This design was run with modified .lib files in place of the original ASAP7 PDK's. Gate delays, capacitances and power were changed (see the excerpt below), so these are not the results of the original ASAP7. The PDK's .lef, .gds and wire RC files are unchanged.

File: src/rtl/encoder8x3_rr_if.sv
// Request/result bundle between up to eight requesters, the round-robin
// encoder and its single downstream consumer.
interface encoder8x3_rr_if;
    logic [7:0] req;
    logic       out_ready;
    logic       out_valid;
    logic [2:0] idx;
    logic [7:0] grant;
    logic       multi;
    logic [7:0] err_cnt;

    // Handshake: a result transfers on a rising edge where out_valid && out_ready.
    // While out_valid=1 and out_ready=0, idx/grant/multi are held stable.
    modport slave (
        input  req,
        input  out_ready,
        output out_valid,
        output idx,
        output grant,
        output multi,
        output err_cnt
    );

    modport master (
        output req,
        output out_ready,
        input  out_valid,
        input  idx,
        input  grant,
        input  multi,
        input  err_cnt
    );
endinterface

File: src/rtl/encoder8x3_rr.sv
// Round-robin 8-to-3 encoder: registered index/one-hot grant of one active
// request, rotating priority pointer, saturating count of contended loads.
module encoder8x3_rr (
    input  logic                   clk,
    input  logic                   rst,
    encoder8x3_rr_if.slave         bus,
    output logic                   dbg_state_o
);
    typedef enum logic {
        S_EMPTY = 1'b0,
        S_FULL  = 1'b1
    } state_e;

    state_e     state_q, state_d;
    logic [2:0] ptr_q, ptr_d;
    logic [2:0] idx_q, idx_d;
    logic [7:0] grant_q, grant_d;
    logic       multi_q, multi_d;
    logic [7:0] err_cnt_q, err_cnt_d;

    logic       load;
    logic       multi_now;
    logic [2:0] sel;

    // Clearing the lowest set bit leaves something only if two or more were set.
    assign multi_now = (bus.req & (bus.req - 8'd1)) != 8'd0;
    assign load      = (bus.req != 8'd0) && ((state_q == S_EMPTY) || bus.out_ready);

    // First set request scanning ptr, ptr+1, ... with 3-bit wrap.
    always_comb begin
        logic       found;
        logic [2:0] pos;
        sel   = 3'd0;
        found = 1'b0;
        pos   = 3'd0;
        for (int k = 0; k < 8; k++) begin
            pos = ptr_q + 3'(k);
            if (!found && bus.req[pos]) begin
                found = 1'b1;
                sel   = pos;
            end
        end
    end

    always_comb begin
        state_d   = state_q;
        ptr_d     = ptr_q;
        idx_d     = idx_q;
        grant_d   = grant_q;
        multi_d   = multi_q;
        err_cnt_d = err_cnt_q;
        if (load) begin
            state_d = S_FULL;
            idx_d   = sel;
            grant_d = 8'b1 << sel;
            multi_d = multi_now;
            ptr_d   = sel + 3'd1;
            if (multi_now && (err_cnt_q != 8'hFF)) begin
                err_cnt_d = err_cnt_q + 8'd1;
            end
        end else if ((state_q == S_FULL) && bus.out_ready) begin
            state_d = S_EMPTY;
            grant_d = 8'h00;
        end
    end

    always_ff @(posedge clk) begin
        if (rst) begin
            state_q   <= S_EMPTY;
            ptr_q     <= 3'd0;
            idx_q     <= 3'd0;
            grant_q   <= 8'h00;
            multi_q   <= 1'b0;
            err_cnt_q <= 8'h00;
        end else begin
            state_q   <= state_d;
            ptr_q     <= ptr_d;
            idx_q     <= idx_d;
            grant_q   <= grant_d;
            multi_q   <= multi_d;
            err_cnt_q <= err_cnt_d;
        end
    end

    assign bus.out_valid = (state_q == S_FULL);
    assign bus.idx       = idx_q;
    assign bus.grant     = grant_q;
    assign bus.multi     = multi_q;
    assign bus.err_cnt   = err_cnt_q;
    assign dbg_state_o   = state_q;
endmodule

File: src/flat_wrapper.sv
// flat-port wrapper written by rule: the top's interface ports become plain ports
module encoder8x3_rr_flat 
  (clk, rst, dbg_state_o, bus_req, bus_out_ready, bus_out_valid, bus_idx, bus_grant, bus_multi, bus_err_cnt);
  encoder8x3_rr_if bus_i ();
  input  logic clk;
  input  logic rst;
  output logic dbg_state_o;
  input wire logic [$bits(bus_i.req)-1:0] bus_req;
  input wire logic [$bits(bus_i.out_ready)-1:0] bus_out_ready;
  output wire logic [$bits(bus_i.out_valid)-1:0] bus_out_valid;
  output wire logic [$bits(bus_i.idx)-1:0] bus_idx;
  output wire logic [$bits(bus_i.grant)-1:0] bus_grant;
  output wire logic [$bits(bus_i.multi)-1:0] bus_multi;
  output wire logic [$bits(bus_i.err_cnt)-1:0] bus_err_cnt;
  assign bus_i.req = bus_req;
  assign bus_i.out_ready = bus_out_ready;
  assign bus_out_valid = bus_i.out_valid;
  assign bus_idx = bus_i.idx;
  assign bus_grant = bus_i.grant;
  assign bus_multi = bus_i.multi;
  assign bus_err_cnt = bus_i.err_cnt;
  encoder8x3_rr u_core (.clk(clk), .rst(rst), .bus(bus_i), .dbg_state_o(dbg_state_o));
endmodule
File: config.mk
export PLATFORM = asap7
export DESIGN_NAME = encoder8x3_rr_flat
export DESIGN_NICKNAME = d
export VERILOG_FILES = /design/src/rtl/encoder8x3_rr_if.sv /design/src/rtl/encoder8x3_rr.sv /design/src/flat_wrapper.sv
export SDC_FILE = /design/constraint.sdc
export NUM_CORES = 1
export LEC_CHECK = 0
export BUFFER_PORTS_ARGS = -buffer_cell BUFx2_ASAP7_75t_R
export CAP_MARGIN = 10
export CORE_AREA = 1 1 11.1 11.3
export CORNER = TC
export CTS_BUF_LIST = BUFx2_ASAP7_75t_R
export DETAILED_ROUTE_END_ITERATION = 16
export DIE_AREA = 0 0 12.1 12.3
export GPL_ROUTABILITY_DRIVEN = 0
export HOLD_SLACK_MARGIN = 5.0
export SETUP_SLACK_MARGIN = 10.0
export SKIP_CTS_REPAIR_TIMING = 1
export SYNTH_ARGS = -nofsm -noshare
export SYNTH_HDL_FRONTEND = slang
export SYNTH_SLANG_ARGS = --single-unit
export TC_NLDM_LIB_FILES = /design/modified/asap7sc7p5t_AO_RVT_TT_nldm_211120.lib /design/modified/asap7sc7p5t_INVBUF_RVT_TT_nldm_220122.lib /design/modified/asap7sc7p5t_OA_RVT_TT_nldm_211120.lib /design/modified/asap7sc7p5t_SIMPLE_RVT_TT_nldm_211120.lib /design/modified/asap7sc7p5t_SEQ_RVT_TT_nldm_220123.lib
File: constraint.sdc
# times in ps, capacitances in fF
create_clock -name clk -period 490 [get_ports clk]
set_clock_uncertainty 10 [all_clocks]
set_input_delay 24.5 -clock clk [delete_from_list [all_inputs] [get_ports clk]]
set_output_delay 24.5 -clock clk [all_outputs]
set_load 0.5 [all_outputs]
File: asap7_excerpts/config.mk
# Some lines of asap7/config.mk
# A value set with ?= is a default, which the design's own settings replace.
export DONT_USE_CELLS          = *x1p*_ASAP7* *xp*_ASAP7*
export DONT_USE_CELLS          += SDF* ICG*
export IO_PLACER_H             ?= M4
export IO_PLACER_V             ?= M5
export PLACE_DENSITY ?= 0.60
export MIN_ROUTING_LAYER       ?= M2
export MIN_CLK_ROUTING_LAYER   ?= M4
export MAX_ROUTING_LAYER       ?= M7
File: asap7_excerpts/tech.lef
# Some lines of asap7/lef/asap7_tech_1x_201209.lef
LAYER M2
  TYPE ROUTING ;
  DIRECTION HORIZONTAL ;
  WIDTH 0.018 ;
  PITCH 0.045 0.036 ;
END M2
LAYER M3
  TYPE ROUTING ;
  DIRECTION VERTICAL ;
  PITCH 0.036 ;
  WIDTH 0.018 ;
END M3
LAYER M4
  TYPE ROUTING ;
  DIRECTION HORIZONTAL ;
  PITCH 0.048 ;
  WIDTH 0.024 ;
END M4
LAYER M5
  TYPE ROUTING ;
  DIRECTION VERTICAL ;
  PITCH 0.048 ;
  WIDTH 0.024 ;
END M5
LAYER M6
  TYPE ROUTING ;
  DIRECTION HORIZONTAL ;
  PITCH 0.064 ;
  WIDTH 0.032 ;
END M6
LAYER M7
  TYPE ROUTING ;
  DIRECTION VERTICAL ;
  PITCH 0.064 ;
  WIDTH 0.032 ;
  TYPE ROUTING ;
  DIRECTION VERTICAL ;
END M7
# Some lines of asap7/lef/asap7sc7p5t_28_R_1x_220121a.lef
SITE asap7sc7p5t
  CLASS CORE ;
  SIZE 0.054 BY 0.270 ;
END asap7sc7p5t
File: asap7_excerpts/setRC.tcl
# Some lines of asap7/setRC.tcl
# Resistance in kohm and capacitance in fF, per um of wire. Final timing uses extracted values instead.
set_layer_rc -layer M2 -resistance 4.62311E-02 -capacitance 1.84542E-01
set_layer_rc -layer M3 -resistance 3.63251E-02 -capacitance 1.53955E-01
set_layer_rc -layer M4 -resistance 2.03083E-02 -capacitance 1.89434E-01
set_layer_rc -layer M5 -resistance 1.93005E-02 -capacitance 1.71593E-01
set_layer_rc -layer M6 -resistance 1.18619E-02 -capacitance 1.76146E-01
set_layer_rc -layer M7 -resistance 1.25311E-02 -capacitance 1.47030E-01
set_wire_rc -signal -resistance 3.23151E-02 -capacitance 1.73323E-01
set_wire_rc -clock -resistance 5.13971E-02 -capacitance 1.44549E-01
File: asap7_excerpts/modified/cells.lib
/* modified .lib (not the original values) */
/* An excerpt, not the whole library; the values are the modified ones that the flow read. It holds,
   for a selection of cell families, the type with the most total area after synthesis (run 1). It
   also covers part of the worst setup path after layout (run 1). Some of that path's arcs have
   their delay table, with only the index points near the path's slews and loads. Where several
   tables fit an arc's edges, the slowest sets its delay; tables that set no delay on this path are
   left out. The other tables are samples, cut to their first index points. All files have the units
   and conditions of the first. Other cells, attributes and tables are omitted. */
/* /design/modified/asap7sc7p5t_AO_RVT_TT_nldm_211120.lib (modified) */
library (asap7sc7p5t_AO_RVT_TT_nldm_211120) {
  delay_model : table_lookup;
  capacitive_load_unit (1,ff);
  leakage_power_unit : "1pW";
  time_unit : "1ps";
  voltage_unit : "1V";
  nom_voltage : 0.7;
  lu_table_template (delay_template_7x7_x1) {
    variable_1 : input_net_transition;
    variable_2 : total_output_net_capacitance;
  }
  cell (AO21x1_ASAP7_75t_R) {
    area : 0.08748;
    leakage_power () {
      value : 77.6531;
    }
    pin (Y) {
      direction : output;
      function : "(A1 * A2) + (B)";
      max_capacitance : 46.08;
    }
    pin (A1) {
      direction : input;
      capacitance : 0.578266;
    }
    pin (A2) {
      direction : input;
      capacitance : 0.592821;
    }
    pin (B) {
      direction : input;
      capacitance : 0.593566;
    }
  }
  cell (AO221x1_ASAP7_75t_R) {
    area : 0.1458;
    pin (Y) {
      direction : output;
      function : "(A1 * A2) + (B1 * B2) + (C)";
      max_capacitance : 46.08;
      timing () {
        related_pin : "C";
        timing_sense : positive_unate;
        timing_type : combinational;
        when : "(A1 * !A2 * !B1 * !B2)";
        cell_rise (delay_template_7x7_x1) {
          index_1 ("10, 20");
          index_2 ("0.72, 1.44");
          values ( \
            "11.7235, 13.6703", \
            "13.7403, 15.6772" \
          );
        }
      }
    }
    pin (A1) {
      direction : input;
      capacitance : 0.490786;
    }
    pin (A2) {
      direction : input;
      capacitance : 0.45511;
    }
    pin (B1) {
      direction : input;
      capacitance : 0.538549;
    }
    pin (B2) {
      direction : input;
      capacitance : 0.504352;
    }
    pin (C) {
      direction : input;
      capacitance : 0.500924;
    }
  }
}
/* /design/modified/asap7sc7p5t_INVBUF_RVT_TT_nldm_220122.lib (modified) */
library (asap7sc7p5t_INVBUF_RVT_TT_nldm_211120) {
  lu_table_template (delay_template_7x7_x1) {
    variable_1 : input_net_transition;
    variable_2 : total_output_net_capacitance;
  }
  cell (BUFx2_ASAP7_75t_R) {
    area : 0.0729;
    leakage_power () {
      value : 50.4776;
    }
    pin (Y) {
      direction : output;
      function : "A";
      max_capacitance : 92.16;
    }
    pin (A) {
      direction : input;
      capacitance : 0.512908;
    }
  }
  cell (BUFx3_ASAP7_75t_R) {
    area : 0.08748;
    pin (Y) {
      direction : output;
      function : "A";
      max_capacitance : 92.16;
      timing () {
        related_pin : "A";
        timing_sense : positive_unate;
        timing_type : combinational;
        cell_fall (delay_template_7x7_x1) {
          index_1 ("5, 10, 20");
          index_2 ("23.04, 46.08, 92.16");
          values ( \
            "28.5361, 45.5741, 79.543", \
            "29.7116, 46.7605, 80.7384", \
            "32.07, 49.101, 83.0763" \
          );
        }
      }
    }
    pin (A) {
      direction : input;
      capacitance : 0.604406;
    }
  }
  cell (INVx1_ASAP7_75t_R) {
    area : 0.04374;
    leakage_power () {
      value : 19.4403;
    }
    pin (Y) {
      direction : output;
      function : "!A";
      max_capacitance : 46.08;
      timing () {
        related_pin : "A";
        timing_sense : negative_unate;
        timing_type : combinational;
        cell_rise (delay_template_7x7_x1) {
          index_1 ("5, 10, 20");
          index_2 ("0.72, 1.44, 2.88");
          values ( \
            "3.868, 5.5111, 8.72228", \
            "4.87164, 6.5049, 9.69522", \
            "6.49219, 8.55042, 11.8522" \
          );
        }
      }
    }
    pin (A) {
      direction : input;
      capacitance : 0.750113;
    }
  }
}
/* /design/modified/asap7sc7p5t_OA_RVT_TT_nldm_211120.lib (modified) */
library (asap7sc7p5t_OA_RVT_TT_nldm_211120) {
  lu_table_template (delay_template_7x7_x1) {
    variable_1 : input_net_transition;
    variable_2 : total_output_net_capacitance;
  }
  power_lut_template (power_template_7x7_x1) {
    variable_1 : input_transition_time;
    variable_2 : total_output_net_capacitance;
  }
  cell (OA211x2_ASAP7_75t_R) {
    area : 0.11664;
    leakage_power () {
      value : 76.0541;
    }
    pin (Y) {
      direction : output;
      function : "(A1 * B * C) + (A2 * B * C)";
      max_capacitance : 92.16;
      timing () {
        related_pin : "B";
        timing_sense : positive_unate;
        timing_type : combinational;
        when : "(A1 * !A2 * C)";
        cell_rise (delay_template_7x7_x1) {
          index_1 ("10, 20, 40, 80");
          index_2 ("1.44, 2.88, 5.76");
          values ( \
            "27.3148, 31.3326, 38.0473", \
            "29.6349, 33.6507, 40.3588", \
            "34.2169, 38.1587, 44.9051", \
            "40.6686, 44.8102, 51.6533" \
          );
        }
      }
      internal_power () {
        related_pin : "C";
        when : "(!A1 * A2 * B)";
        rise_power (power_template_7x7_x1) {
          index_1 ("5, 10, 20");
          index_2 ("1.44, 2.88, 5.76");
          values ( \
            "0.160557, 0.165831, 0.172569", \
            "0.158875, 0.164268, 0.171469", \
            "0.157678, 0.162657, 0.169425" \
          );
        }
      }
    }
    pin (A1) {
      direction : input;
      capacitance : 0.619877;
    }
    pin (A2) {
      direction : input;
      capacitance : 0.656473;
    }
    pin (B) {
      direction : input;
      capacitance : 0.500141;
    }
    pin (C) {
      direction : input;
      capacitance : 0.513657;
    }
  }
}
/* /design/modified/asap7sc7p5t_SIMPLE_RVT_TT_nldm_211120.lib (modified) */
library (asap7sc7p5t_SIMPLE_RVT_TT_nldm_211120) {
  lu_table_template (delay_template_7x7_x1) {
    variable_1 : input_net_transition;
    variable_2 : total_output_net_capacitance;
  }
  power_lut_template (power_template_7x7_x1) {
    variable_1 : input_transition_time;
    variable_2 : total_output_net_capacitance;
  }
  cell (AND2x2_ASAP7_75t_R) {
    area : 0.08748;
    leakage_power () {
      value : 101.854;
    }
    pin (Y) {
      direction : output;
      function : "(A * B)";
      max_capacitance : 92.16;
      internal_power () {
        related_pin : "B";
        rise_power (power_template_7x7_x1) {
          index_1 ("5, 10");
          index_2 ("1.44, 2.88");
          values ( \
            "0.150583, 0.157401", \
            "0.147675, 0.154417" \
          );
        }
      }
    }
    pin (A) {
      direction : input;
      capacitance : 0.536492;
    }
    pin (B) {
      direction : input;
      capacitance : 0.584217;
    }
  }
  cell (AND5x1_ASAP7_75t_R) {
    area : 0.11664;
    pin (Y) {
      direction : output;
      function : "(A * B * C * D * E)";
      max_capacitance : 368.64;
      timing () {
        related_pin : "D";
        timing_sense : positive_unate;
        timing_type : combinational;
        cell_rise (delay_template_7x7_x1) {
          index_1 ("10, 20");
          index_2 ("5.76, 11.52");
          values ( \
            "57.5663, 79.6849", \
            "59.2601, 81.3889" \
          );
        }
      }
    }
    pin (A) {
      direction : input;
      capacitance : 0.572154;
    }
    pin (B) {
      direction : input;
      capacitance : 0.519105;
    }
    pin (C) {
      direction : input;
      capacitance : 0.518075;
    }
    pin (D) {
      direction : input;
      capacitance : 0.519672;
    }
    pin (E) {
      direction : input;
      capacitance : 0.560577;
    }
  }
  cell (MAJx2_ASAP7_75t_R) {
    area : 0.13122;
    leakage_power () {
      value : 82.5892;
    }
    pin (Y) {
      direction : output;
      function : "(A * B) + (A * C) + (B * C)";
      max_capacitance : 92.16;
      timing () {
        related_pin : "A";
        timing_sense : positive_unate;
        timing_type : combinational;
        cell_rise (delay_template_7x7_x1) {
          index_1 ("5, 10, 20");
          index_2 ("1.44, 2.88, 5.76");
          values ( \
            "17.2271, 20.284, 25.4744", \
            "18.3998, 21.4506, 26.6408", \
            "20.9713, 24.0102, 29.1997" \
          );
        }
      }
    }
    pin (A) {
      direction : input;
      capacitance : 0.729094;
    }
    pin (B) {
      direction : input;
      capacitance : 1.37581;
    }
    pin (C) {
      direction : input;
      capacitance : 1.16999;
    }
  }
  cell (NAND2x1_ASAP7_75t_R) {
    area : 0.08748;
    leakage_power () {
      value : 62.0401;
    }
    pin (Y) {
      direction : output;
      function : "(!A) + (!B)";
      max_capacitance : 46.08;
    }
    pin (A) {
      direction : input;
      capacitance : 1.30704;
    }
    pin (B) {
      direction : input;
      capacitance : 1.30724;
    }
  }
  cell (NAND3x1_ASAP7_75t_R) {
    area : 0.16038;
    pin (Y) {
      direction : output;
      function : "(!A) + (!B) + (!C)";
      max_capacitance : 46.08;
      timing () {
        related_pin : "B";
        timing_sense : negative_unate;
        timing_type : combinational;
        cell_rise (delay_template_7x7_x1) {
          index_1 ("10, 20");
          index_2 ("2.88, 5.76");
          values ( \
            "22.4269, 33.7552", \
            "25.926, 37.2373" \
          );
        }
      }
    }
    pin (A) {
      direction : input;
      capacitance : 1.70753;
    }
    pin (B) {
      direction : input;
      capacitance : 1.66364;
    }
    pin (C) {
      direction : input;
      capacitance : 1.59456;
    }
  }
  cell (NOR2x1_ASAP7_75t_R) {
    area : 0.08748;
    leakage_power () {
      value : 36.1076;
    }
    pin (Y) {
      direction : output;
      function : "(!A * !B)";
      max_capacitance : 46.08;
      timing () {
        related_pin : "A";
        timing_sense : negative_unate;
        timing_type : combinational;
        cell_rise (delay_template_7x7_x1) {
          index_1 ("5, 10, 20");
          index_2 ("0.72, 1.44, 2.88");
          values ( \
            "8.64141, 11.2537, 16.3999", \
            "10.0414, 12.6743, 17.8473", \
            "12.2642, 15.1939, 20.3946" \
          );
        }
      }
    }
    pin (A) {
      direction : input;
      capacitance : 1.08147;
    }
    pin (B) {
      direction : input;
      capacitance : 1.09855;
    }
  }
  cell (OR3x1_ASAP7_75t_R) {
    area : 0.08748;
    leakage_power () {
      value : 61.2476;
    }
    pin (Y) {
      direction : output;
      function : "(A) + (B) + (C)";
      max_capacitance : 46.08;
      timing () {
        related_pin : "C";
        timing_sense : positive_unate;
        timing_type : combinational;
        cell_rise (delay_template_7x7_x1) {
          index_1 ("10, 20");
          index_2 ("2.88, 5.76");
          values ( \
            "14.7747, 21.5489", \
            "16.5952, 23.3778" \
          );
        }
      }
    }
    pin (A) {
      direction : input;
      capacitance : 0.621084;
    }
    pin (B) {
      direction : input;
      capacitance : 0.580715;
    }
    pin (C) {
      direction : input;
      capacitance : 0.581015;
    }
  }
  cell (XNOR2x2_ASAP7_75t_R) {
    area : 0.16038;
    leakage_power () {
      value : 80.4226;
    }
    pin (Y) {
      direction : output;
      function : "(A * B) + (!A * !B)";
      max_capacitance : 92.16;
      timing () {
        related_pin : "A";
        timing_sense : positive_unate;
        timing_type : combinational;
        when : "B";
        cell_rise (delay_template_7x7_x1) {
          index_1 ("5, 10, 20");
          index_2 ("1.44, 2.88");
          values ( \
            "17.205, 20.1086", \
            "18.1121, 21.0153", \
            "19.8784, 22.772" \
          );
        }
      }
    }
    pin (A) {
      direction : input;
      capacitance : 1.16719;
    }
    pin (B) {
      direction : input;
      capacitance : 1.12842;
    }
  }
}
/* /design/modified/asap7sc7p5t_SEQ_RVT_TT_nldm_220123.lib (modified) */
library (asap7sc7p5t_SEQ_RVT_TT_nldm_220123) {
  lu_table_template (delay_template_7x7) {
    variable_1 : input_net_transition;
    variable_2 : total_output_net_capacitance;
  }
  power_lut_template (passive_power_template_7x1) {
    variable_1 : input_transition_time;
  }
  cell (DFFHQNx1_ASAP7_75t_R) {
    area : 0.2916;
    leakage_power () {
      value : 121.761;
    }
    pin (QN) {
      direction : output;
      function : "IQN";
      max_capacitance : 46.08;
      timing () {
        related_pin : "CLK";
        timing_sense : non_unate;
        timing_type : rising_edge;
        cell_fall (delay_template_7x7) {
          index_1 ("10, 20, 40, 80");
          index_2 ("0.72, 1.44, 2.88");
          values ( \
            "34.8801, 38.7512, 44.9055", \
            "37.301, 41.1732, 47.3262", \
            "41.4728, 45.339, 51.4908", \
            "47.1766, 51.064, 57.2192" \
          );
        }
      }
    }
    pin (CLK) {
      direction : input;
      capacitance : 0.43201;
      internal_power () {
        when : "(!D * !QN)";
        fall_power (passive_power_template_7x1) {
          index_1 ("5, 10, 20");
          values ( \
            "0.545145, 0.541885, 0.536281" \
          );
        }
      }
    }
    pin (D) {
      direction : input;
      capacitance : 0.508528;
    }
    ff (IQN,IQNN) {
      clocked_on : "CLK";
      next_state : "!D";
    }
  }
}
Results with the modified .lib:
The excerpt's cells in the synthesized netlist (run 1)
{"cell_type": "DFFHQNx1", "count": 24, "total_area_um2": 6.998}
{"cell_type": "OA211x2", "count": 19, "total_area_um2": 2.216}
{"cell_type": "AND2x2", "count": 22, "total_area_um2": 1.925}
{"cell_type": "NAND2x1", "count": 19, "total_area_um2": 1.662}
{"cell_type": "INVx1", "count": 35, "total_area_um2": 1.531}
{"cell_type": "NOR2x1", "count": 16, "total_area_um2": 1.400}
{"cell_type": "OR3x1", "count": 14, "total_area_um2": 1.225}
{"cell_type": "BUFx2", "count": 14, "total_area_um2": 1.021}
{"cell_type": "XNOR2x2", "count": 5, "total_area_um2": 0.802}
{"cell_type": "AO21x1", "count": 8, "total_area_um2": 0.700}
{"cell_type": "AO221x1", "count": 3, "total_area_um2": 0.437}
{"cell_type": "NAND3x1", "count": 1, "total_area_um2": 0.160}
{"cell_type": "MAJx2", "count": 1, "total_area_um2": 0.131}
{"cell_type": "AND5x1", "count": 1, "total_area_um2": 0.117}
{"cell_type": "types not in the excerpt (23)", "count": 94, "total_area_um2": 11.489}
{"cell_type": "all cells", "count": 276, "total_area_um2": 31.814}

Worst setup path after layout (run 1), arc by arc
With extracted wires. A load is pins plus wire; the timer also models wire resistance, so a delay can differ from the table's value at that load.
{"block": "layout_path_start", "kind": "reg-to-reg", "launch_clk_at_ps": 31.4}
{"cell_type": "DFFHQNx1", "arc": "CLK->QN", "edge_in_out": "rise->fall", "wire_delay_in_ps": 0.0, "in_slew_ps": 25.4, "load_fF": 0.62, "cell_delay_ps": 37.9}
{"cell_type": "BUFx3", "arc": "A->Y", "edge_in_out": "fall->fall", "wire_delay_in_ps": 0.0, "in_slew_ps": 12.9, "load_fF": 34.36, "cell_delay_ps": 30.9}
{"cell_type": "NAND2x1", "arc": "A->Y", "edge_in_out": "fall->rise", "wire_delay_in_ps": 10.7, "in_slew_ps": 71.2, "load_fF": 1.53, "cell_delay_ps": 32.6}
{"cell_type": "OA211x2", "arc": "B->Y", "edge_in_out": "rise->rise", "wire_delay_in_ps": 0.2, "in_slew_ps": 33.5, "load_fF": 2.46, "cell_delay_ps": 35.5}
{"cell_type": "OR3x1", "arc": "C->Y", "edge_in_out": "rise->rise", "wire_delay_in_ps": 0.1, "in_slew_ps": 19.7, "load_fF": 4.51, "cell_delay_ps": 20.1}
{"cell_type": "AND4x1", "arc": "A->Y", "edge_in_out": "rise->rise", "wire_delay_in_ps": 0.3, "in_slew_ps": 26.3, "load_fF": 4.13, "cell_delay_ps": 45.1}
{"cell_type": "AND4x1", "arc": "B->Y", "edge_in_out": "rise->rise", "wire_delay_in_ps": 0.6, "in_slew_ps": 42.4, "load_fF": 2.59, "cell_delay_ps": 42.9}
{"cell_type": "OAI21x1", "arc": "B->Y", "edge_in_out": "rise->fall", "wire_delay_in_ps": 0.2, "in_slew_ps": 29.6, "load_fF": 1.72, "cell_delay_ps": 17.5}
{"cell_type": "NAND3x1", "arc": "B->Y", "edge_in_out": "fall->rise", "wire_delay_in_ps": 0.1, "in_slew_ps": 19.8, "load_fF": 5.62, "cell_delay_ps": 36.3}
{"cell_type": "BUFx3", "arc": "A->Y", "edge_in_out": "rise->rise", "wire_delay_in_ps": 0.5, "in_slew_ps": 61.4, "load_fF": 6.14, "cell_delay_ps": 24.8}
{"cell_type": "AND5x1", "arc": "D->Y", "edge_in_out": "rise->rise", "wire_delay_in_ps": 0.4, "in_slew_ps": 16.2, "load_fF": 0.69, "cell_delay_ps": 39.1}
{"cell_type": "AO221x1", "arc": "C->Y", "edge_in_out": "rise->rise", "wire_delay_in_ps": 0.1, "in_slew_ps": 16.3, "load_fF": 0.55, "cell_delay_ps": 12.5}
{"block": "layout_capture", "arrival_ps": 419.9, "required_time_ps": 504.2, "path_slack_ps": 84.3}

Results with the modified .lib:
==> results.md, run 1 <==
* Status: completed
* Reg-to-Reg Start: u_core.ptr_q[1]$_SDFFE_PP0P_
* Crit share post-route at roughly 83%
* Peak supply drop at 2.46 mV
* FF+latch count, synth at 24
* Initial Util at 31.7%
* Fmax at 2.46 GHz
* Row count at 37
* Crit-path slowest cell: AND4x1
* Crit-path max cell delay at 45 ps
* Period minus WS final at 406 ps
* XOR/XNOR Fraction of Synth Area at 3.57%
* Switching Power at 0.000236 W
* GRT Util Overall at 5.21%
* CP top delay family: simple AND/OR/NAND/NOR gates
* Worst Min Path Start: bus_out_ready
* Mapped Area at 31.8 µm²
* Cells along the critical path: BUFx3 > NAND2x1 > OA211x2 > OR3x1 > AND4x1 > AND4x1 > OAI21x1 > NAND3x1 > BUFx3 > AND5x1 > AO221x1
* Crit end category: flop
* Post-route setup TNS at 0 ps
* First-pass GRT wire length at 1030 µm
* Hold Path Class: in2reg
* Clock Tree Buf Depth at 2
* Vias/cell at 6.65
* Ys async rst share at 0%
* Dpl cells at 370
* Clock Power Share at 5.3%
* Clock Sink Count at 24
* Fin cells at 375
* Worst R2R Setup Slack at approximately 84 ps
* R2r worst-path depth at 11
* Critical path peak fanout at 35
* Unrepaired setup endpoints after global routing: no
* Final Setup Violations at 0
* Routed WL at 634 µm
* Leak at approximately 15 nW
* MaxCap Viol Count at 0
* Share of cells above drive strength 1 at 39.5%
* FF-to-FF End: u_core.ptr_q[2]$_SDFFE_PP0P_
* Largest family of logic cells by synthesized area: simple AND/OR/NAND/NOR gates
* Slew Limit Fails at 0
* Area growth syn-to-layout at 11.4%
* Antenna fix cells at 0
* Int Power at 0.000263 W
* Die Span Y at 12.3 µm
* IO buf count at 32
* Hold depth at 3
* Gate power share at between 70% and 80%
* Syn avg cell area at about 0.12 µm²
* Clock root buffer: BUFx2
* Routed Antenna Nets at 0
* Post-synthesis cell count at 276
* Pwr dens at 14100 mW/mm²
* CP startpoint: u_core.ptr_q[1]$_SDFFE_PP0P_
* Global route total overflow at 0
* Die footprint at 149 µm²
* # IOs at 33
* Seq pwr share at 17.6%
* Adder and majority gate portion of the synthesized area at less than 1%
* Warnings from Yosys at 1
* Final hold vios at 0
* Worst Path Arrival at 420 ps
* Routed via count at approximately 2.5k
* CTS tree: done
* HPWL after DPL at 511 µm
* Slew headroom at slightly above 70%
* Fin nets at 313
* Post-route DRC at 0
* Switching Fraction at 47.2%
* Sequential element share of the synthesized area at a little over a fifth
* CORE AREA at 100 µm²
* Number of global-route vias before repair at 2234
* Largest net degree at the start of global routing at 36
* Setup CP Type: reg2reg
* CP Launch Type: flop
* Die width at 12.1 µm
* Clk slew on worst S/H paths at about 25 ps
* Worst Tran Pin Value at 88.6 ps
* Post-synthesis simple-gate area fraction at 33.1%
* Num CTS Buffers at 3
* Routed WL per cell at about 1.7 µm
* Worst path bufs/invs at 2
* Clock Latency Late Sink at 32 ps
* Crit path required time at 504 ps
* Post-synthesis cell type count at 37
* Prevailing post-synth register cell: DFFHQNx1
* DRT iter0 DRCs at 63
* Hold Path End: u_core.bus.out_valid$_SDFFE_PP0P_
* H-tree depth at 1
* Compound-Gate Fraction of Synth Area at 31.2%
* Synthesized Nets at 287
* TritonRoute pass-1 iters at 4
[worst max path at each step]
stage | cells past startpoint | slack, ps | endpoint
global route | 11 | 71 | u_core.ptr_q[2]$_SDFFE_PP0P_
floorplan | 10 | 142 | u_core.ptr_q[0]$_SDFFE_PP0P_
finish | 11 | 84 | u_core.ptr_q[2]$_SDFFE_PP0P_
detailed placement | 11 | 90 | u_core.ptr_q[2]$_SDFFE_PP0P_
CTS | 11 | 88 | u_core.ptr_q[2]$_SDFFE_PP0P_
global placement | 9 | 94 | u_core.ptr_q[0]$_SDFFE_PP0P_
[power by group through the flow]
stage | clock network, W | logic [W] | registers, W
after floorplan | 0 | 0.000348 | 0.0000875
after global placement | 0 | 0.000383 | 0.0000905
after detailed placement | 0 | 0.000384 | 0.0000906
after CTS | 0.0000273 | 0.000384 | 0.0000880
after global routing | 0.0000291 | 0.000402 | 0.0000889
final | 0.0000265 | 0.000385 | 0.0000879
[stage by stage]
step / area (µm²) / hold WS [ps] / total power [W] / setup WS (ps) / utilization [%]
after floorplan: 31.8 / 22.6 / 0.000435 / 142 / -
after global placement: 35.1 / 33.3 / 0.000473 / 93.5 / 35.0
after detailed placement: 35.1 / 33.7 / 0.000474 / 90.2 / 35.0
after CTS: 35.4 / -0.937 / 0.000499 / 88.1 / 35.3
after global routing: 35.4 / 6.59 / 0.000520 / 71.0 / 35.3
final: 35.4 / 7.05 / 0.000499 / 84.3 / 35.3
[cell type report]
cell class / instances / area (µm²)
Clock buffer: 3 / 0.219
Sequential cell: 24 / 7.00
Inverter: 35 / 1.53
Fill cell: 501 / 64.9
Tap cell: 74 / 2.16
Timing Repair Buffer: 37 / 2.76
Multi-Input combinational cell: 201 / 21.7
Clock inverter: 1 / 0.0437
[worst reg2reg max path, stage by stage, from the launching register on]
cell      delay [ps]
DFFHQNx1          38
BUFx3             31
NAND2x1           43
OA211x2           36
OR3x1             20
AND4x1            45
AND4x1            44
OAI21x1           18
NAND3x1           36
BUFx3             25
AND5x1            40
AO221x1           13
[logic make-up after synthesis]
logic type | Yosys count
adder cells (fa/ha/maj) | 1
AO/OA/AOI/OAI | 81
buffers and inverters | 51
AND/OR/NAND/NOR | 112
flip-flops | 24
XOR/XNOR | 7
[cell usage after synthesis (all sizes together) (5+ instances only)]
cell type / instances / share of area, %
AND2: 23 / 6.5
AND3: 10 / 2.7
AO21: 8 / 2.2
AO22: 5 / 2.1
AO32: 6 / 2.2
AOI21: 6 / 2.2
BUF: 16 / 4.9
DFFHQN: 24 / 22
INV: 35 / 4.8
NAND2: 21 / 6.1
NOR2: 16 / 4.4
OA21: 12 / 3.8
OA211: 19 / 7.0
OAI21: 9 / 3.3
OR2: 10 / 2.7
OR3: 15 / 4.2
XNOR2: 6 / 3.1
[layout by cell type, fill, tap and decap left out, types with 2 or more instances in the layout]
| cell | n |
|---|---|
| AOI211x1 | 4 |
| BUFx2 | 36 |
| OA22x2 | 3 |
| AO22x1 | 5 |
| AOI21x1 | 6 |
| OR2x2 | 10 |
| AO32x1 | 6 |
| AO21x1 | 8 |
| NAND2x2 | 2 |
| OR3x1 | 14 |
| AND3x1 | 10 |
| AOI22x1 | 2 |
| AND2x2 | 22 |
| DFFHQNx1 | 24 |
| NAND2x1 | 19 |
| OR5x1 | 4 |
| OA211x2 | 19 |
| AND4x1 | 4 |
| XNOR2x2 | 5 |
| AO221x1 | 3 |
| INVx1 | 36 |
| AO211x2 | 2 |
| BUFx3 | 4 |
| OA21x2 | 12 |
| OR4x1 | 4 |
| NOR2x1 | 16 |
| OAI21x1 | 9 |
| NOR3x1 | 3 |
[registers in the layout (all words and copies together), names as in the netlist]
| name | count |
|---|---|
| u_core.bus.grant | 8 |
| u_core.bus.err_cnt | 8 |
| u_core.ptr_q | 3 |
| u_core.bus.multi | 1 |
| u_core.bus.out_valid | 1 |
| u_core.bus.idx | 3 |
[metal layers]
layer / GRT usage [%] / up-vias / part of all wire, % / wire [µm]
M4: 1.14 / 28 / 7.3 / 46
M1: - / 1023 / - / -
M5: 1.31 / 0 / 3.3 / 21
M3: 10.7 / 115 / 48 / 307
M7: 0 / - / 0 / 0
M6: 0 / 0 / 0 / 0
M2: 12.1 / 1329 / 41 / 258
Power figures use the tool's default switching activity.
==> inputs of run 2 (changes only) <==
--- a/config.mk
+++ b/config.mk
@@ -5,13 +5,14 @@
 export SDC_FILE = /design/constraint.sdc
 export NUM_CORES = 1
 export LEC_CHECK = 0
+export ABC_AREA = 1
 export BUFFER_PORTS_ARGS = -buffer_cell BUFx2_ASAP7_75t_R
 export CAP_MARGIN = 10
-export CORE_AREA = 1 1 11.1 11.3
+export CORE_AREA = 1 1 11.7 11.9
 export CORNER = TC
 export CTS_BUF_LIST = BUFx2_ASAP7_75t_R
 export DETAILED_ROUTE_END_ITERATION = 16
-export DIE_AREA = 0 0 12.1 12.3
+export DIE_AREA = 0 0 12.7 12.9
 export GPL_ROUTABILITY_DRIVEN = 0
 export HOLD_SLACK_MARGIN = 5.0
 export SETUP_SLACK_MARGIN = 10.0
==> constraint.sdc (replaced) <==
# times in ps, capacitances in fF
create_clock -name clk -period 340 [get_ports clk]
set_clock_uncertainty 10 [all_clocks]
set_input_delay 17 -clock clk [delete_from_list [all_inputs] [get_ports clk]]
set_output_delay 17 -clock clk [all_outputs]
set_load 0.5 [all_outputs]
Results with the modified .lib:
==> results.md, run 2 <==
* Status: completed
* Synth cell count leaders: INVx1 (93), AOI21x1 (53), NOR2x1 (34), DFFHQNx1 (24), AO21x1 (23)
* Crit-path max cell delay at 41 ps (-4 ps)
* CTS tree: done
* Wl on M2 at 302 µm (+17%)
* CORE AREA at 115 µm² (+15%)
* Int Power at 0.000391 W (+49%)
* Crit path required time at 354 ps (-151 ps)
* Warnings from Yosys at 1 (unchanged)
* Reg-to-Reg Start: u_core.ptr_q[0]$_SDFFE_PP0P_
* Fmax at 3.27 GHz (+33%)
* Routed WL per cell at 1.44 µm (-15%)
* Ranking of synthesized cells by area: DFFHQNx1 (19%), AOI21x1 (17%), INVx1 (11%)
* Worst path bufs/invs at 3 (+1)
* TritonRoute pass-1 iters at 2 (-2)
* Slew Limit Fails at 0 (unchanged)
* Critical path peak fanout at 27 (-23%)
* Peak supply drop at 6.72 mV (+170%)
* Crit-path slowest cell: DFFHQNx1
* Final Setup Violations at 0 (unchanged)
* Most frequent cells in the layout: INVx1 (93), AOI21x1 (53), BUFx2 (37), NOR2x1 (34), DFFHQNx1 (24)
* IO buf count at 32 (unchanged)
* Syn avg cell area at 0.102 µm² (-12%)
* Number of global-route vias before repair at 2378 (+6.4%)
* Worst Min Path Start: bus_req[7]
* Setup CP Type: reg2reg
* Top sig layer: M5
* Synthesized Nets at 364 (+27%)
* CP Launch Type: flop
* Final WS setup at 34.2 ps (-50.2 ps)
* Clock root buffer: BUFx2
* Die width at 12.7 µm (+5.0%)
* Ys async rst share at 0% (unchanged)
* Share of the synthesized area in the top cell type at 19.5% (-2.5 points)
* Clock Latency Late Sink at 34 ps (+2 ps)
* Crit share post-route at 90.0% (+7.2 points)
* Crit end category: flop
* Cells along the critical path: BUFx10 > OR2x2 > XOR2x2 > INVx1 > AND3x1 > OR2x2 > OR4x2 > NOR2x1 > NOR2x1 > AOI21x1 > INVx2 > OR3x1 > AOI21x1
* Initial Util at 31.2% (-0.46 points)
* Period minus WS final at 306 ps (-99.8 ps)
* Switching Fraction at 52.0% (+4.8 points)
* Worst Path Arrival at 319 ps (-100 ps)
* Clk slew on worst S/H paths at 27 ps (about the same)
* Final hold vios at 0 (unchanged)
* Prevailing post-synth register cell: DFFHQNx1
* HPWL after DPL at 558 µm (+9.3%)
* Sequential element share of the synthesized area at 19.5% (-2.5 points)
* Fin cells at 460 (+23%)
* Share of cells above drive strength 1 at 23.4% (-16 points)
* Commonest non-fill, non-tap cell in the layout: INVx1
* Die Span Y at 12.9 µm (+4.9%)
* Clock Power Share at 4.9% (-0.4 points)
* Global route total overflow at 0 (unchanged)
* Hold Path Class: in2reg
* H-tree depth at 1 (unchanged)
* Pre-CTS WS at 39.5 ps (-50.7 ps)
* M4 wire length at 31 µm (-33%)
* Mapped Area at 35.9 µm² (+13%)
* DRT iter0 DRCs at 58 (-7.9%)
* Post-route setup TNS at 0 ps (unchanged)
* Unrepaired setup endpoints after global routing: no
* Count leader, synth: INVx1
* Gate power share at 79.4% (+2.3 points)
* Post-route DRC at 0 (unchanged)
* Post-synth top area cell: DFFHQNx1
* Pwr dens at 20500 mW/mm² (+45%)
* Vias/cell at 5.74 (-14%)
* MaxCap Viol Count at 0 (unchanged)
* CP startpoint: u_core.ptr_q[0]$_SDFFE_PP0P_
* Num CTS Buffers at 3 (unchanged)
* Routed via count at 2639 (+5.8%)
* Area growth syn-to-layout at 11.0%
* GRT Util Overall at 4.88% (-0.33 points)
* Die footprint at 164 µm² (+10%)
* FF+latch count, synth at 24 (unchanged)
* Slew headroom at 75.6% (+3.3 points)
* Worst Tran Pin Value at 78.0 ps (-10.6 ps)
* DR WL M3 at 312 µm (+1.6%)
* First-pass GRT wire length at 1090 µm (+5.8%)
* Fin nets at 392 (+25%)
* Routed WL at 661 µm (+4.3%)
* Clock Sink Count at 24 (unchanged)
* # IOs at 33 (unchanged)
* Post-synthesis cell type count at 31 (-16%)
* Clock Tree Buf Depth at 2 (unchanged)
* Row count at 40 (+8.1%)
* Largest net degree at the start of global routing at 28 (-22%)
* Seq pwr share at 15.7% (-1.9 points)
* Leak at 16.2 nW (+6.3%)
* CP top delay family: simple AND/OR/NAND/NOR gates
* Routed Antenna Nets at 0 (unchanged)
* Hold WS at 4.47 ps (-2.59 ps)
* Dpl cells at 454 (+23%)
* Antenna fix cells at 0 (unchanged)
* Switching Power at 0.000424 W (+80%)
* Post-synthesis cell count at 353 (+28%)
==> run 2: worst paths after layout <==
| kind | slack, ps | endpoint | depth (start not counted) |
|---|---|---|---|
| worst min register to register | 30 | u_core.bus.err_cnt[1]$_SDFFE_PP0P_ | 1 |
| worst max register to register | 34 | u_core.bus.grant[4]$_SDFFE_PP0P_ | 13 |
| worst min-delay path | 4 | u_core.bus.err_cnt[5]$_SDFFE_PP0P_ | 5 |
| worst max-delay path | 34 | u_core.bus.grant[4]$_SDFFE_PP0P_ | 13 |
==> run 2: final cells by class <==
cell class                      instances  area, µm²
Inverter                               99       4.42
Multi-Input combinational cell        216       23.0
Sequential cell                        24       7.00
Tap cell                               80       2.33
Clock buffer                            3      0.219
Clock inverter                          1     0.0583
Timing Repair Buffer                   37       2.86
Fill cell                             599       75.0
==> run 2: tightest hold or removal path, stage by stage <==
cell,delay [ps]
BUFx2,14
OAI21x1,8
AOI21x1,9
AOI21x1,7
AOI211x1,4
==> run 2: power groups by stage <==
stage | combinational [W] | sequential [W] | clock [W]
after floorplan | 0.000599 | 0.000129 | 0
after global placement | 0.000647 | 0.000132 | 0
after detailed placement | 0.000650 | 0.000132 | 0
after CTS | 0.000651 | 0.000128 | 0.0000412
after global routing | 0.000680 | 0.000129 | 0.0000432
final | 0.000648 | 0.000128 | 0.0000398
==> run 2: through the flow <==
step	area [µm²]	total power, W	utilization (%)
detailed placement	39.4	0.000782	34.3
global route	39.9	0.000853	34.7
global placement	39.4	0.000779	34.3
floorplan	35.9	0.000728	-
finish	39.9	0.000816	34.7
CTS	39.7	0.000820	34.6
==> run 2: logic make-up after synthesis <==
logic type,Yosys count,share of synthesized area [%]
buffers and inverters,113,16.5
and+or+nand+nor,110,28.1
AOI/OAI and AO/OA,100,33.1
DFF,24,19.5
xor gates and xnor gates,6,2.72
==> run 2: metal layers <==
layer | vias up | global-route usage (%)
M7 | - | 0
M6 | 0 | 0
M5 | 0 | 1.03
M4 | 16 | 0.914
M3 | 85 | 9.37
M2 | 1390 | 12.4
M1 | 1148 | -
==> inputs of run 3 (changes only) <==
--- a/config.mk
+++ b/config.mk
@@ -17,6 +17,7 @@
 export HOLD_SLACK_MARGIN = 5.0
 export SETUP_SLACK_MARGIN = 10.0
 export SKIP_CTS_REPAIR_TIMING = 1
+export SLEW_MARGIN = 10
 export SYNTH_ARGS = -nofsm -noshare
 export SYNTH_HDL_FRONTEND = slang
 export SYNTH_SLANG_ARGS = --single-unit
==> constraint.sdc (replaced) <==
# times in ps, capacitances in fF
create_clock -name clk -period 390 [get_ports clk]
set_clock_uncertainty 10 [all_clocks]
set_input_delay 19.5 -clock clk [delete_from_list [all_inputs] [get_ports clk]]
set_output_delay 19.5 -clock clk [all_outputs]
set_load 0.5 [all_outputs]
Results with the modified .lib:
==> results.md, run 3 (synthesis results as in run 2) <==
* # fillers at 590 (-1.5%)
* Row count at 40 (unchanged)
* Pre-CTS WS at 75.7 ps (+36.2 ps)
* Worst Path Arrival at 330 ps (+11 ps)
* Num CTS Buffers at 3 (unchanged)
* Clock Sink Count at 24 (unchanged)
* CP top delay family: simple AND/OR/NAND/NOR gates
* Die width at 12.7 µm (unchanged)
* Post-route cell area at 39.7 µm² (-0.51%)
* Clock root buffer: BUFx2
* Largest net degree at the start of global routing at 28 (unchanged)
* Number of global-route vias before repair at 2509 (+5.5%)
* Routed via count at 2652 (+0.49%)
* Routed WL per cell at 1.42 µm (-1.3%)
* Period minus WS final at 315 ps (+9.00 ps)
* Unrepaired setup endpoints after global routing: no
* DRT iter0 DRCs at 7 (-88%)
* Final hold vios at 0 (unchanged)
* Worst Tran Pin Value at 78.4 ps (+0.392 ps)
* Crit-path max cell delay at 38 ps (-3 ps)
* Final Setup Violations at 0 (unchanged)
* CP Launch Type: flop
* Post-route DRC at 0 (unchanged)
* Slew headroom at 75.5% (-0.12 points)
* Pwr dens at 17800 mW/mm² (-13%)
* Area growth syn-to-layout at 10.5%
* Critical path peak fanout at 27 (unchanged)
* Global route total overflow at 0 (unchanged)
* Crit share post-route at 80.7% (-9.2 points)
* Crit path required time at 406 ps (+52 ps)
* Leak at 16.0 nW (-0.91%)
* First-pass GRT wire length at 1130 µm (+3.5%)
* Post-route setup TNS at 0 ps (unchanged)
* Fin nets at 391 (-0.26%)
* H-tree depth at 1 (unchanged)
* Peak supply drop at 6.61 mV (-1.6%)
* Vias/cell at 5.78 (+0.71%)
* Routed WL at 651 µm (-1.5%)
* Worst path bufs/invs at 4 (+1)
* Cells along the critical path: BUFx3 > NAND2x1 > AOI21x1 > INVx1 > AOI21x1 > OR2x2 > AOI211x1 > INVx1 > OR4x2 > INVx1 > AOI21x1 > AO21x2 > NAND2x2 > AND3x4
* Fmax at 3.18 GHz (-2.9%)
* Die Span Y at 12.9 µm (unchanged)
* Core Util, Final at 34.5% (-0.18 points)
* GRT Util Overall at 5.03% (+0.15 points)
* Commonest non-fill, non-tap cell in the layout: INVx1
* Most frequent cells in the layout: INVx1 (93), AOI21x1 (53), BUFx2 (37), NOR2x1 (34), DFFHQNx1 (24)
* Routed Antenna Nets at 0 (unchanged)
* Crit-path slowest cell: DFFHQNx1
* Slew Limit Fails at 0 (unchanged)
* CTS tree: done
* Clk slew on worst S/H paths at 26 ps (about the same)
* Final Power at 0.000706 W (-13%)
* Status: completed
* Die footprint at 164 µm² (unchanged)
* Clock Tree Buf Depth at 2 (unchanged)
* Setup CP Type: reg2reg
* Share of cells above drive strength 1 at 23.2% (-0.20 points)
* Crit end category: flop
* Post-place instance area at 39.2 µm² (-0.52%)
* Antenna fix cells at 0 (unchanged)
* # IOs at 33 (unchanged)
* Initial Util at 31.2% (unchanged)
* IO buf count at 32 (unchanged)
* CORE AREA at 115 µm² (unchanged)
* Hold Path Class: in2reg
* MaxCap Viol Count at 0 (unchanged)
* TritonRoute pass-1 iters at 3 (+1)
* HPWL after DPL at 544 µm (-2.5%)
* Clock Latency Late Sink at 33 ps (about the same)
* Final WS setup at 75.2 ps (+41.0 ps)
## run 3: changes by cell type in the layout (fill, tap and decap cells not counted), sizes merged
| cell | previous run | this run |
|---|---|---|
| BUF | 40 | 39 |
## run 3: path summary, 6_finish.rpt
check                                                   startpoint                                 end  slack, ps  depth (start not counted)
worst max-delay path                  u_core.ptr_q[0]$_SDFFE_PP0P_      u_core.bus.idx[0]$_SDFFE_PP0P_         75                         14
worst min-delay path                                    bus_req[7]  u_core.bus.err_cnt[5]$_SDFFE_PP0P_          7                          5
worst max register to register        u_core.ptr_q[0]$_SDFFE_PP0P_      u_core.bus.idx[0]$_SDFFE_PP0P_         75                         14
worst min register to register  u_core.bus.err_cnt[1]$_SDFFE_PP0P_  u_core.bus.err_cnt[1]$_SDFFE_PP0P_         30                          1
## run 3: report_power, final
group | internal, W | switching, W
logic | 0.000224 | 0.000335
registers | 0.0000994 | 0.0000128
clock network | 0.0000130 | 0.0000214
## run 3: area by class of cell
cell class / instances / area [µm²] / share of cell area (%)
clock buffer: 3 / 0.219 / 0.551
clock inverter: 1 / 0.0583 / 0.147
inverter: 99 / 4.42 / 11.1
multi-input combinational: 216 / 23.0 / 57.9
sequential: 24 / 7.00 / 17.6
tap: 80 / 2.33 / 5.88
timing repair buffer: 36 / 2.65 / 6.69
## run 3: per-stage QoR
step           hold slack [ps]  cells
2_1_floorplan             23.7    353
3_3_place_gp              29.7    453
3_5_place_dp              30.5    453
4_1_cts                   1.45    457
5_1_grt                   7.29    459
6_report                  6.85    459
## run 3: layer usage
layer	wire, µm	track usage (%)	vias up	part of all wire [%]
M3	310	9.87	92	48
M5	18	1.26	0	2.8
M4	30	0.914	19	4.6
M2	291	12.4	1395	45
M7	0	0	-	0
M6	0	0	0	0
M1	-	-	1146	-
## run 3: worst register-to-register path, stage delays in order (launching register included)
cell and delay (ps):
DFFHQNx1 38, BUFx3 34, NAND2x1 38, AOI21x1 11
INVx1 7, AOI21x1 9, OR2x2 20, AOI211x1 16
INVx1 10, OR4x2 32, INVx1 11, AOI21x1 6
AO21x2 23, NAND2x2 16, AND3x4 26
